## src/rtl/csi2_packet_sequencer_if.sv

```systemverilog
// Bundle of the header, payload beat and pixel-side signals that run between
// the CSI-2 byte receiver, the packet sequencer and the downstream pixel
// unpacker.
//   master : the receiver / testbench side. It drives the header fields,
//            the payload beats and err_clear, and observes every result.
//   slave  : the packet sequencer. It consumes headers and beats, and drives
//            packet_done, the pixel beats, the frame/line state and the
//            sticky error flags.
interface csi2_packet_sequencer_if;
  logic        header_valid;
  logic [1:0]  virtual_channel;
  logic [5:0]  data_type;
  logic [15:0] word_count;
  logic        image_data_enable;
  logic [31:0] image_data;
  logic        err_clear;

  logic        packet_done;
  logic        pixel_enable;
  logic [31:0] pixel_data;
  logic [3:0]  byte_mask;
  logic        frame_start;
  logic        frame_end;
  logic        line_end;
  logic        frame_active;
  logic [15:0] frame_number;
  logic [15:0] line_number;
  logic        err_sequence;
  logic        err_timeout;
  logic        err_protocol;

  modport master (
    output header_valid, virtual_channel, data_type, word_count,
           image_data_enable, image_data, err_clear,
    input  packet_done, pixel_enable, pixel_data, byte_mask, frame_start,
           frame_end, line_end, frame_active, frame_number, line_number,
           err_sequence, err_timeout, err_protocol
  );

  modport slave (
    input  header_valid, virtual_channel, data_type, word_count,
           image_data_enable, image_data, err_clear,
    output packet_done, pixel_enable, pixel_data, byte_mask, frame_start,
           frame_end, line_end, frame_active, frame_number, line_number,
           err_sequence, err_timeout, err_protocol
  );
endinterface

```

## src/rtl/csi2_packet_sequencer.sv

```systemverilog
// CSI-2 packet-level sequencer. It counts long-packet payload against the
// word count, pulses packet_done so the receiver returns to sync hunting,
// filters traffic by virtual channel, and tracks the frame and line state.
// It forwards qualified 4-byte pixel beats with byte masks, and raises
// sticky sequence, timeout and protocol error flags.
// Ports:
//   clock : receiver byte clock
//   reset : synchronous, active-high
//   bus   : csi2_packet_sequencer_if.slave. It carries the header and beat
//           inputs plus err_clear, and the packet_done, pixel, frame/line
//           and error outputs.
//
// state   | meaning
// IDLE    | waiting for a packet header
// PAYLOAD | long packet, counting payload beats, idle timer running
// DONE    | packet consumed, packet_done asserted this cycle
module csi2_packet_sequencer #(
  parameter logic [1:0]  VC_FILTER      = 2'd0,
  parameter int unsigned TIMEOUT_CYCLES = 1023
) (
  input  logic                   clock,
  input  logic                   reset,
  csi2_packet_sequencer_if.slave bus
);

  typedef enum logic [1:0] {
    IDLE    = 2'd0,
    PAYLOAD = 2'd1,
    DONE    = 2'd2
  } state_t;

  // The idle timer counts down from here; it expires on the idle cycle that
  // finds the counter at zero, which is the TIMEOUT_CYCLES-th idle cycle.
  localparam logic [15:0] IDLE_LOAD = 16'(TIMEOUT_CYCLES - 1);

  state_t      state_q, state_d;
  logic [14:0] beats_left_q;
  logic [15:0] idle_cnt_q;
  logic [3:0]  last_mask_q;
  logic        qualify_q;
  logic        line_pkt_q;

  logic        packet_done_q;
  logic        pixel_enable_q;
  logic [31:0] pixel_data_q;
  logic [3:0]  byte_mask_q;
  logic        frame_start_q;
  logic        frame_end_q;
  logic        line_end_q;
  logic        frame_active_q;
  logic [15:0] frame_number_q;
  logic [15:0] line_number_q;
  logic        err_sequence_q;
  logic        err_timeout_q;
  logic        err_protocol_q;

  logic        is_short;
  logic        vc_match;
  logic        hdr_accept;
  logic        beat;
  logic        last_beat;
  logic        timeout;
  logic        proto_err;
  logic        seq_err;
  logic [14:0] wc_beats;
  logic [3:0]  last_mask_d;

  assign is_short   = bus.data_type < 6'h10;
  assign vc_match   = bus.virtual_channel == VC_FILTER;
  assign hdr_accept = (state_q == IDLE) && bus.header_valid;
  assign beat       = (state_q == PAYLOAD) && bus.image_data_enable;
  assign last_beat  = beat && (beats_left_q == 15'd1);
  assign timeout    = (state_q == PAYLOAD) && !bus.image_data_enable &&
                      (idle_cnt_q == 16'd0);
  // A header outside IDLE and a beat outside PAYLOAD are both dropped. This
  // also covers a beat that arrives in the same IDLE cycle as a header.
  assign proto_err  = (bus.header_valid && (state_q != IDLE)) ||
                      (bus.image_data_enable && (state_q != PAYLOAD));
  assign wc_beats   = 15'((32'(bus.word_count) + 32'd3) >> 2);

  always_comb begin
    last_mask_d = 4'b1111;
    case (bus.word_count[1:0])
      2'd1:    last_mask_d = 4'b0001;
      2'd2:    last_mask_d = 4'b0011;
      2'd3:    last_mask_d = 4'b0111;
      default: last_mask_d = 4'b1111;
    endcase
  end

  always_comb begin
    seq_err = 1'b0;
    if (hdr_accept && vc_match) begin
      if (!is_short)
        seq_err = !frame_active_q;
      else if (bus.data_type == 6'h00)
        seq_err = frame_active_q;
      else if (bus.data_type == 6'h01)
        seq_err = !frame_active_q;
    end
  end

  always_ff @(posedge clock) begin
    if (reset)
      state_q <= IDLE;
    else
      state_q <= state_d;
  end

  always_comb begin
    state_d = state_q;
    case (state_q)
      IDLE:
        if (bus.header_valid)
          state_d = (is_short || (bus.word_count == 16'd0)) ? DONE : PAYLOAD;
      PAYLOAD:
        if (last_beat || timeout)
          state_d = DONE;
      DONE:
        state_d = IDLE;
      default:
        state_d = IDLE;
    endcase
  end

  always_ff @(posedge clock) begin
    if (reset) begin
      beats_left_q   <= '0;
      idle_cnt_q     <= '0;
      last_mask_q    <= '0;
      qualify_q      <= 1'b0;
      line_pkt_q     <= 1'b0;
      packet_done_q  <= 1'b0;
      pixel_enable_q <= 1'b0;
      pixel_data_q   <= '0;
      byte_mask_q    <= '0;
      frame_start_q  <= 1'b0;
      frame_end_q    <= 1'b0;
      line_end_q     <= 1'b0;
      frame_active_q <= 1'b0;
      frame_number_q <= '0;
      line_number_q  <= '0;
      err_sequence_q <= 1'b0;
      err_timeout_q  <= 1'b0;
      err_protocol_q <= 1'b0;
    end else begin
      // DONE lasts exactly one cycle, so packet_done mirrors entry into it.
      packet_done_q  <= (state_d == DONE);
      pixel_enable_q <= 1'b0;
      byte_mask_q    <= 4'b0000;
      frame_start_q  <= 1'b0;
      frame_end_q    <= 1'b0;
      line_end_q     <= 1'b0;

      if (hdr_accept) begin
        beats_left_q <= wc_beats;
        idle_cnt_q   <= IDLE_LOAD;
        last_mask_q  <= last_mask_d;
        // Qualification is frozen at the header, because the frame state
        // cannot change while the payload is in flight.
        qualify_q    <= vc_match && frame_active_q;
        line_pkt_q   <= vc_match && frame_active_q && (bus.data_type >= 6'h18);
        if (is_short && vc_match) begin
          if (bus.data_type == 6'h00) begin
            frame_start_q  <= 1'b1;
            frame_active_q <= 1'b1;
            frame_number_q <= bus.word_count;
            line_number_q  <= 16'd0;
          end else if ((bus.data_type == 6'h01) && frame_active_q) begin
            frame_end_q    <= 1'b1;
            frame_active_q <= 1'b0;
          end
        end
      end

      if (beat) begin
        beats_left_q <= beats_left_q - 15'd1;
        idle_cnt_q   <= IDLE_LOAD;
        if (qualify_q) begin
          pixel_enable_q <= 1'b1;
          pixel_data_q   <= bus.image_data;
          byte_mask_q    <= last_beat ? last_mask_q : 4'b1111;
          if (last_beat && line_pkt_q) begin
            line_end_q    <= 1'b1;
            line_number_q <= line_number_q + 16'd1;
          end
        end
      end else if (state_q == PAYLOAD) begin
        idle_cnt_q <= idle_cnt_q - 16'd1;
      end

      // A new error wins over a concurrent clear.
      err_sequence_q <= seq_err   | (err_sequence_q & ~bus.err_clear);
      err_timeout_q  <= timeout   | (err_timeout_q  & ~bus.err_clear);
      err_protocol_q <= proto_err | (err_protocol_q & ~bus.err_clear);
    end
  end

  assign bus.packet_done  = packet_done_q;
  assign bus.pixel_enable = pixel_enable_q;
  assign bus.pixel_data   = pixel_data_q;
  assign bus.byte_mask    = byte_mask_q;
  assign bus.frame_start  = frame_start_q;
  assign bus.frame_end    = frame_end_q;
  assign bus.line_end     = line_end_q;
  assign bus.frame_active = frame_active_q;
  assign bus.frame_number = frame_number_q;
  assign bus.line_number  = line_number_q;
  assign bus.err_sequence = err_sequence_q;
  assign bus.err_timeout  = err_timeout_q;
  assign bus.err_protocol = err_protocol_q;

endmodule
```

## src/flat_wrapper.sv

```systemverilog
// flat-port wrapper written by rule: the top's interface ports become plain ports
module csi2_packet_sequencer_flat 
#(
  parameter logic [1:0]  VC_FILTER      = 2'd0,
  parameter int unsigned TIMEOUT_CYCLES = 1023
)
  (clock, reset, bus_header_valid, bus_virtual_channel, bus_data_type, bus_word_count, bus_image_data_enable, bus_image_data, bus_err_clear, bus_packet_done, bus_pixel_enable, bus_pixel_data, bus_byte_mask, bus_frame_start, bus_frame_end, bus_line_end, bus_frame_active, bus_frame_number, bus_line_number, bus_err_sequence, bus_err_timeout, bus_err_protocol);
  csi2_packet_sequencer_if bus_i ();
  input  logic clock;
  input  logic reset;
  input wire logic [$bits(bus_i.header_valid)-1:0] bus_header_valid;
  input wire logic [$bits(bus_i.virtual_channel)-1:0] bus_virtual_channel;
  input wire logic [$bits(bus_i.data_type)-1:0] bus_data_type;
  input wire logic [$bits(bus_i.word_count)-1:0] bus_word_count;
  input wire logic [$bits(bus_i.image_data_enable)-1:0] bus_image_data_enable;
  input wire logic [$bits(bus_i.image_data)-1:0] bus_image_data;
  input wire logic [$bits(bus_i.err_clear)-1:0] bus_err_clear;
  output wire logic [$bits(bus_i.packet_done)-1:0] bus_packet_done;
  output wire logic [$bits(bus_i.pixel_enable)-1:0] bus_pixel_enable;
  output wire logic [$bits(bus_i.pixel_data)-1:0] bus_pixel_data;
  output wire logic [$bits(bus_i.byte_mask)-1:0] bus_byte_mask;
  output wire logic [$bits(bus_i.frame_start)-1:0] bus_frame_start;
  output wire logic [$bits(bus_i.frame_end)-1:0] bus_frame_end;
  output wire logic [$bits(bus_i.line_end)-1:0] bus_line_end;
  output wire logic [$bits(bus_i.frame_active)-1:0] bus_frame_active;
  output wire logic [$bits(bus_i.frame_number)-1:0] bus_frame_number;
  output wire logic [$bits(bus_i.line_number)-1:0] bus_line_number;
  output wire logic [$bits(bus_i.err_sequence)-1:0] bus_err_sequence;
  output wire logic [$bits(bus_i.err_timeout)-1:0] bus_err_timeout;
  output wire logic [$bits(bus_i.err_protocol)-1:0] bus_err_protocol;
  assign bus_i.header_valid = bus_header_valid;
  assign bus_i.virtual_channel = bus_virtual_channel;
  assign bus_i.data_type = bus_data_type;
  assign bus_i.word_count = bus_word_count;
  assign bus_i.image_data_enable = bus_image_data_enable;
  assign bus_i.image_data = bus_image_data;
  assign bus_i.err_clear = bus_err_clear;
  assign bus_packet_done = bus_i.packet_done;
  assign bus_pixel_enable = bus_i.pixel_enable;
  assign bus_pixel_data = bus_i.pixel_data;
  assign bus_byte_mask = bus_i.byte_mask;
  assign bus_frame_start = bus_i.frame_start;
  assign bus_frame_end = bus_i.frame_end;
  assign bus_line_end = bus_i.line_end;
  assign bus_frame_active = bus_i.frame_active;
  assign bus_frame_number = bus_i.frame_number;
  assign bus_line_number = bus_i.line_number;
  assign bus_err_sequence = bus_i.err_sequence;
  assign bus_err_timeout = bus_i.err_timeout;
  assign bus_err_protocol = bus_i.err_protocol;
  csi2_packet_sequencer #(.VC_FILTER(VC_FILTER), .TIMEOUT_CYCLES(TIMEOUT_CYCLES)) u_core (.clock(clock), .reset(reset), .bus(bus_i));
endmodule
```

## config.mk

```make
export PLATFORM = asap7
export DESIGN_NAME = csi2_packet_sequencer_flat
export DESIGN_NICKNAME = d
export VERILOG_FILES = /design/src/rtl/csi2_packet_sequencer_if.sv /design/src/rtl/csi2_packet_sequencer.sv /design/src/flat_wrapper.sv
export SDC_FILE = /design/constraint.sdc
export NUM_CORES = 1
export LEC_CHECK = 0
export BUFFER_PORTS_ARGS = -buffer_cell BUFx4_ASAP7_75t_R
export CAP_MARGIN = 10
export CORE_AREA = 1 1 11.2 15.4
export CORNER = BC
export CTS_CLUSTER_DIAMETER = 15
export DETAILED_ROUTE_END_ITERATION = 12
export DIE_AREA = 0 0 12.2 16.4
export GPL_TIMING_DRIVEN = 0
export PLACE_DENSITY = 0.86
export SETUP_SLACK_MARGIN = 10.0
export SYNTH_ARGS = -nofsm -noshare
export SYNTH_HDL_FRONTEND = slang
export SYNTH_SLANG_ARGS = --single-unit
```

## constraint.sdc

```tcl
# times in ps, capacitances in fF
create_clock -name clock -period 410 [get_ports clock]
set_input_delay 82 -clock clock [delete_from_list [all_inputs] [get_ports clock]]
set_output_delay 82 -clock clock [all_outputs]
set_load 0.5 [all_outputs]
```

==> flow_metrics.tcl, run 1 <==
set metrics [dict create \
    status "finished clean" \
    critPathTopFamily "flip-flops" \
    die_x_um 12.20 \
    cts.clk_slew.worst_paths_ps 11 \
    worstSetupStartpointType "flip-flop" \
    track_usage_pct 12.16 \
    maxSlewHeadroom_pct 85.27 \
    finalWirelength_mm 2.001 \
    r2r_slack_ps 181 \
    cp_cell_sequence "INVx1 -> BUFx4" \
    grt_pass1_wl_mm 3.125 \
    io_pins 138 \
    fillerInstances 704 \
    cts.path.max_buffers 2 \
    cts_sinks 115 \
    tritoncts "done" \
    cts_root_buffer "BUFx4" \
    power.density_mw_per_mm2 10690 \
    grt_pass1_vias 6603 \
    drv_cap 0 \
    end_kind "output pin" \
    critical_path_required_ps 328 \
    wl_per_cell_um 2.149 \
    via_count 6579 \
    drtPass1Iterations 4 \
    drtIter0Drc 100 \
    ys_seq_area_share_pct 39.45 \
    grt_max_degree 17 \
    finalMaxSlewViolations 0 \
    crit_type "reg -> out" \
    async_flop_share_pct 0 \
    tns_ps 0 \
    gp_congestion 0.5666 \
    synth-main-ff-cell "DFFHQNx1" \
    grt_setup_unrepaired "no" \
    syn2layout_area_growth_pct 26.19 \
    min_path_cells 1 \
    cts.repair.resized 0 \
    holdPathEnd "u_core.bus.byte_mask[3]" \
    place_hpwl_mm 1.550 \
    worst_clock_skew_ps 4.337 \
    hold_class "reg -> reg" \
    cpPeakStageDelay_ps 51 \
    syn_area_um2 85.00 \
    overflow 0 \
    drive_gt1_share_pct 47.03 \
    fmax_mhz 4331 \
    htree_levels 4 \
    r2r_start "u_core.beats_left_q[8]" \
    cts_hold_buf 0 \
    worstHoldStart "u_core.last_mask_q[3]" \
    yosys_register_bits 115 \
    diodes 0 \
    syn_nets 721 \
    fin_ws_ps 179.1 \
    viasPerCell 7.067 \
    initial_core_util_pct 58.51 \
    syn_inst 660 \
    finalCriticalPeriod_ps 230.9 \
    drcViolationCount 0 \
    cts_buffers 17 \
    cp_max_fo 6 \
    holdWs_ps 34.42 \
    dp_slack_ps 136.9 \
    p_leak_nw 73.22 \
    clk_latency_ps 63 \
    die_h_um 16.40 \
    r2r_end "u_core.bus.line_number[12]" \
    worst_slew_pin_slew_ps 47.13 \
    ant_nets 0 \
    post-cts-setup-buffers 0 \
    finalCritPeriodShare_pct 56.31 \
    worst-path-buf-inv 2 \
    synth.distinct_cells 42 \
    final-setup-viol-count 0 \
    finalHoldViolations 0 \
    rows 53 \
    ys_warn_count 1 \
    cp_data_arrival_time_ps 149 \
    fin_nets 873 \
    critical-path-slowest-cell "DFFHQNx1" \
    port_buffers 133 \
    coreArea_um2 145.3 \
    die_area_um2 200.1 \
    avgSynthCellArea_um2 0.1288 \
    p_total_w 0.001146 \
    ir_worst_vdd_uv 4007 \
    ff2ff_path_depth 7 \
]
## cell type report
type                    count  area, µm²  share of cell area [%]
well taps                 106      3.091                   2.882
clock inverters            12      1.327                   1.237
clock buffers              20      4.272                   3.983
inverters                 100      4.389                   4.091
flip-flops and latches    115      33.53                   31.26
plain buffers              38      3.193                   2.977
repair buffers            133      13.57                   12.65
multi-input cells         407      43.89                   40.91
## state kept, by name (all words and copies together), names as in the netlist, 4 cells and up
name                     flops
u_core.bus.line_number      16
u_core.bus.byte_mask         4
u_core.idle_cnt_q           16
u_core.last_mask_q           4
u_core.bus.frame_number     16
u_core.beats_left_q         15
u_core.bus.pixel_data       32
## per-stage QoR
stage | cell area, µm² | instances | util [%]
6_report | 107.3 | 931 | 73.84
3_3_place_gp | 101.7 | 899 | 69.98
4_1_cts | 107.3 | 931 | 73.84
3_5_place_dp | 101.7 | 899 | 69.98
5_1_grt | 107.3 | 931 | 73.84
2_1_floorplan | 85.00 | 660 | -
## Yosys cell counts (2+ instances only)
cell type	number	area, µm²
NOR3x1	2	0.3208
OA211x2	62	7.232
AND2x2	27	2.362
OA21x2	29	2.960
BUFx6f	5	0.7290
OAI22x1	5	0.7290
AOI221x1	2	0.4082
AND5x1	10	1.166
NOR2x1	25	2.187
OR2x2	24	2.100
AO221x1	3	0.4374
DFFHQNx1	115	33.53
AO32x1	2	0.2333
AND3x1	26	2.274
AOI21x1	16	1.866
XOR2x2	7	1.123
AOI211x1	8	1.400
AND3x2	4	0.4082
AND4x2	7	0.8165
NAND3x1	5	0.8019
OAI21x1	6	0.6998
NAND2x1	46	4.024
XNOR2x2	13	2.085
INVx1	99	4.330
BUFx3	4	0.3499
OR3x1	11	0.9623
OR3x2	3	0.3062
OR4x1	10	1.021
BUFx2	29	2.114
OR5x1	4	0.4666
AND4x1	18	1.837
AO21x1	23	2.012
## cell families after synthesis
kind of cell    share of synthesized area [%]
flops                                   39.45
compound gates                          22.37
buf+inv                                 8.919
simple gates                            25.49
xor+xnor                                3.774
## power by group
group	switching, W	internal [W]	leakage [nW]
Combinational	0.0000753	0.0000853	49.4
Sequential	0.0000164	0.000443	18.8
Clock	0.000211	0.000315	4.98
Total	0.000303	0.000844	73.2
## metal layers
metal	part of all wire [%]	global-route usage, %	routed length (µm)	vias up
M4	7.7	3.208	154	104
M3	55	28.46	1103	421
M1	-	-	-	2583
M6	0	0	0	0
M5	5.2	4.739	104	0
M7	0	0	0	-
M2	32	22.21	638	3471
## worst max path at each step
stage	end	start	slack, ps	depth (start not counted)
5_1_grt	bus_line_number[10]	u_core.bus.line_number[10]	172	2
3_5_place_dp	u_core.bus.frame_number[11]	bus_data_type[3]	137	6
6_report	bus_line_number[10]	u_core.bus.line_number[10]	179	2
4_1_cts	bus_line_number[10]	u_core.bus.line_number[10]	179	2
2_1_floorplan	u_core.bus.pixel_data[21]	bus_image_data_enable	166	8
3_3_place_gp	u_core.bus.frame_number[14]	bus_data_type[3]	137	6
## worst reg2reg max path, stage delays in order (launching register included)
cell and delay (ps):
DFFHQNx1 53, AND4x2 36, AND4x1 26, BUFx6f 16, AND5x2 33, BUFx6f 18, AO31x2 17, AND3x2 20
## layout by cell type (no fill, tap or decap), types with 2 or more instances in the layout
master	netlist	layout
INVx1	99	99
INVx3	0	4
AND4x2	7	7
AOI211x1	8	8
BUFx4	0	134
OR3x1	11	11
AND5x1	10	10
AND3x2	4	4
BUFx2	29	29
INVx5	0	7
AO21x1	23	23
NOR2x1	25	25
NAND2x1	46	46
AO221x1	3	3
AND4x1	18	18
OR3x2	3	3
OAI21x1	6	6
OAI22x1	5	5
BUFx12	0	2
AND2x2	27	27
AOI221x1	2	2
XNOR2x2	13	13
OR2x2	24	24
AOI21x1	16	16
NAND3x1	5	5
OR4x1	10	10
OR5x1	4	4
AO32x1	2	2
BUFx10	0	16
XOR2x2	7	7
AND3x1	26	26
BUFx3	4	4
OA21x2	29	29
NOR3x1	2	2
OA211x2	62	62
DFFHQNx1	115	115
BUFx6f	5	5
No activity file was read; power rests on OpenSTA's default activity.
==> run 2, diff against run 1 <==
--- a/config.mk
+++ b/config.mk
@@ -7,13 +7,13 @@
 export LEC_CHECK = 0
 export BUFFER_PORTS_ARGS = -buffer_cell BUFx4_ASAP7_75t_R
 export CAP_MARGIN = 10
-export CORE_AREA = 1 1 11.2 15.4
+export CORE_AREA = 1 1 11.6 15.9
 export CORNER = BC
 export CTS_CLUSTER_DIAMETER = 15
 export DETAILED_ROUTE_END_ITERATION = 12
-export DIE_AREA = 0 0 12.2 16.4
+export DIE_AREA = 0 0 12.6 16.9
 export GPL_TIMING_DRIVEN = 0
-export PLACE_DENSITY = 0.86
+export PLACE_DENSITY = 0.81
 export SETUP_SLACK_MARGIN = 10.0
 export SYNTH_ARGS = -nofsm -noshare
 export SYNTH_HDL_FRONTEND = slang
==> constraint.sdc (replaced) <==
# times in ps, capacitances in fF
create_clock -name clock -period 230 [get_ports clock]
set_input_delay 46 -clock clock [delete_from_list [all_inputs] [get_ports clock]]
set_output_delay 46 -clock clock [all_outputs]
set_load 0.5 [all_outputs]
==> flow_metrics.tcl, run 2 (synthesis gave the netlist of run 1 again) <==
set metrics [dict create \
    port_buffers 133 \
    cp_data_arrival_time_ps 271 \
    wl_per_cell_um 2.095 \
    finalCriticalPeriod_ps 219.1 \
    grt_pass1_vias 6560 \
    m3_length_mm 1.044 \
    via_count 6651 \
    status "finished clean" \
    grt_setup_unrepaired "yes" \
    wl_m2_um 675 \
    critical_path_required_ps 281 \
    cts_sinks 115 \
    p_sw_w 0.0005135 \
    drtIter0Drc 170 \
    die_h_um 16.90 \
    cp_max_fo 10 \
    fmax_mhz 4564 \
    grt_pass1_wl_mm 3.123 \
    post_dp_cell_area_um2 101.7 \
    tns_ps 0 \
    final_cells 937 \
    viasPerCell 7.098 \
    clk_latency_ps 62 \
    seqPwrFrac_pct 37.3 \
    end_kind "flip-flop" \
    cpPeakStageDelay_ps 47 \
    worstSetupStartpointType "flip-flop" \
    p_int_w 0.001682 \
    die_area_um2 212.9 \
    overflow 0 \
    p_total_w 0.002196 \
    dr_wl_m4_um 145 \
    finalMaxSlewViolations 0 \
    final_cell_mix "BUFx4 (134), DFFHQNx1 (114), INVx1 (99)" \
    switching_share_pct 23.38 \
    finalCritPeriodShare_pct 95.26 \
    die_x_um 12.60 \
    rows 54 \
    final_common_cell "BUFx4" \
    grt_max_degree 17 \
    gp_congestion 0.5674 \
    worst-path-buf-inv 1 \
    final-setup-viol-count 0 \
    cts_buffers 17 \
    cts_root_buffer "BUFx4" \
    critical-path-slowest-cell "DFFHQNx1" \
    worst_clock_skew_ps 4.711 \
    htree_levels 4 \
    drv_cap 0 \
    drcViolationCount 0 \
    initial_core_util_pct 55.37 \
    p_clk_share_pct 49.5 \
    design_area_um2 108.5 \
    maxSlewHeadroom_pct 85.30 \
    ir_worst_vdd_uv 10010 \
    ant_nets 0 \
    crit_type "reg -> reg" \
    finalWirelength_mm 1.963 \
    cp_cell_sequence "AND4x2 -> AND5x1 -> AND5x2 -> BUFx6f -> AO31x2 -> AND3x2" \
    coreArea_um2 153.5 \
    cts.clk_slew.worst_paths_ps 11 \
    critPathTopFamily "simple AND/OR/NAND/NOR gates" \
    pwr-share-comb_pct 13.2 \
    tritoncts "done" \
    p_leak_nw 74.85 \
    dp.cells 901 \
    drive_gt1_share_pct 47.41 \
    io_pins 138 \
    hold_class "in -> reg" \
    diodes 0 \
    track_usage_pct 11.20 \
    cts.path.max_buffers 2 \
    largest_register_ffs 32 \
    place_hpwl_mm 1.513 \
    syn2layout_area_growth_pct 27.63 \
    finalHoldViolations 0 \
    power.density_mw_per_mm2 20240 \
    drtPass1Iterations 4 \
    fin_nets 877 \
    worst_slew_pin_slew_ps 47.05 \
]
==> run 2: repair_timing <==
item,in CTS,in global routing
resized for setup,1,1
endpoints found under the setup margin,4,9
setup buffers,0,4
hold buffers,0,0
==> run 2: layout make-up <==
class / count / area (µm²)
Inverter: 100 / 4.389
Buffer: 38 / 3.222
Tap cell: 108 / 3.149
Sequential cell: 115 / 33.55
Clock inverter: 6 / 0.5249
Timing Repair Buffer: 137 / 13.92
Clock buffer: 26 / 5.847
Multi-Input combinational cell: 407 / 43.89
Fill cell: 762 / 45.04
==> run 2: per-layer routing <==
| metal | GRT usage, % | part of all wire, % | vias to the layer above |
|---|---|---|---|
| M1 | - | - | 2591 |
| M2 | 22.23 | 34 | 3530 |
| M3 | 25.11 | 53 | 430 |
| M4 | 2.556 | 7.4 | 100 |
| M5 | 4.229 | 5.0 | 0 |
| M6 | 0 | 0 | 0 |
| M7 | 0 | 0 | - |
==> run 2: power by group through the flow <==
| stage | Clock [W] | Combinational, W | Sequential, W |
|---|---|---|---|
| 6_report | 0.00109 | 0.000290 | 0.000820 |
| 5_1_grt | 0.00112 | 0.000299 | 0.000821 |
| 4_1_cts | 0.00109 | 0.000284 | 0.000820 |
| 3_5_place_dp | 0 | 0.000282 | 0.000842 |
| 3_3_place_gp | 0 | 0.000280 | 0.000840 |
| 2_1_floorplan | 0 | 0.000214 | 0.000838 |
==> run 2: worst paths after layout <==
| path | depth (start not counted) | end | slack, ps | startpoint |
|---|---|---|---|---|
| hold / removal | 3 | u_core.bus.frame_end | 8 | reset |
| setup reg to reg | 6 | u_core.bus.line_number[12] | 11 | u_core.beats_left_q[4] |
| setup / recovery | 6 | u_core.bus.line_number[12] | 11 | u_core.beats_left_q[4] |
| hold reg to reg | 1 | u_core.bus.byte_mask[1] | 34 | u_core.last_mask_q[1] |
==> run 2: tightest hold or removal path, cell delays in order <==
cell and delay (ps):
BUFx2 16, OR3x1 13, INVx1 5
==> run 2: metrics by stage <==
stage | setup WS (ps) | hold WS [ps] | util [%]
after floorplan | 10.72 | 35.11 | -
after global placement | -6.495 | 36.29 | 66.26
after detailed placement | -8.234 | 36.47 | 66.26
after CTS | 10.85 | 7.129 | 70.42
after global routing | 8.152 | 6.327 | 70.66
final | 10.91 | 7.940 | 70.66
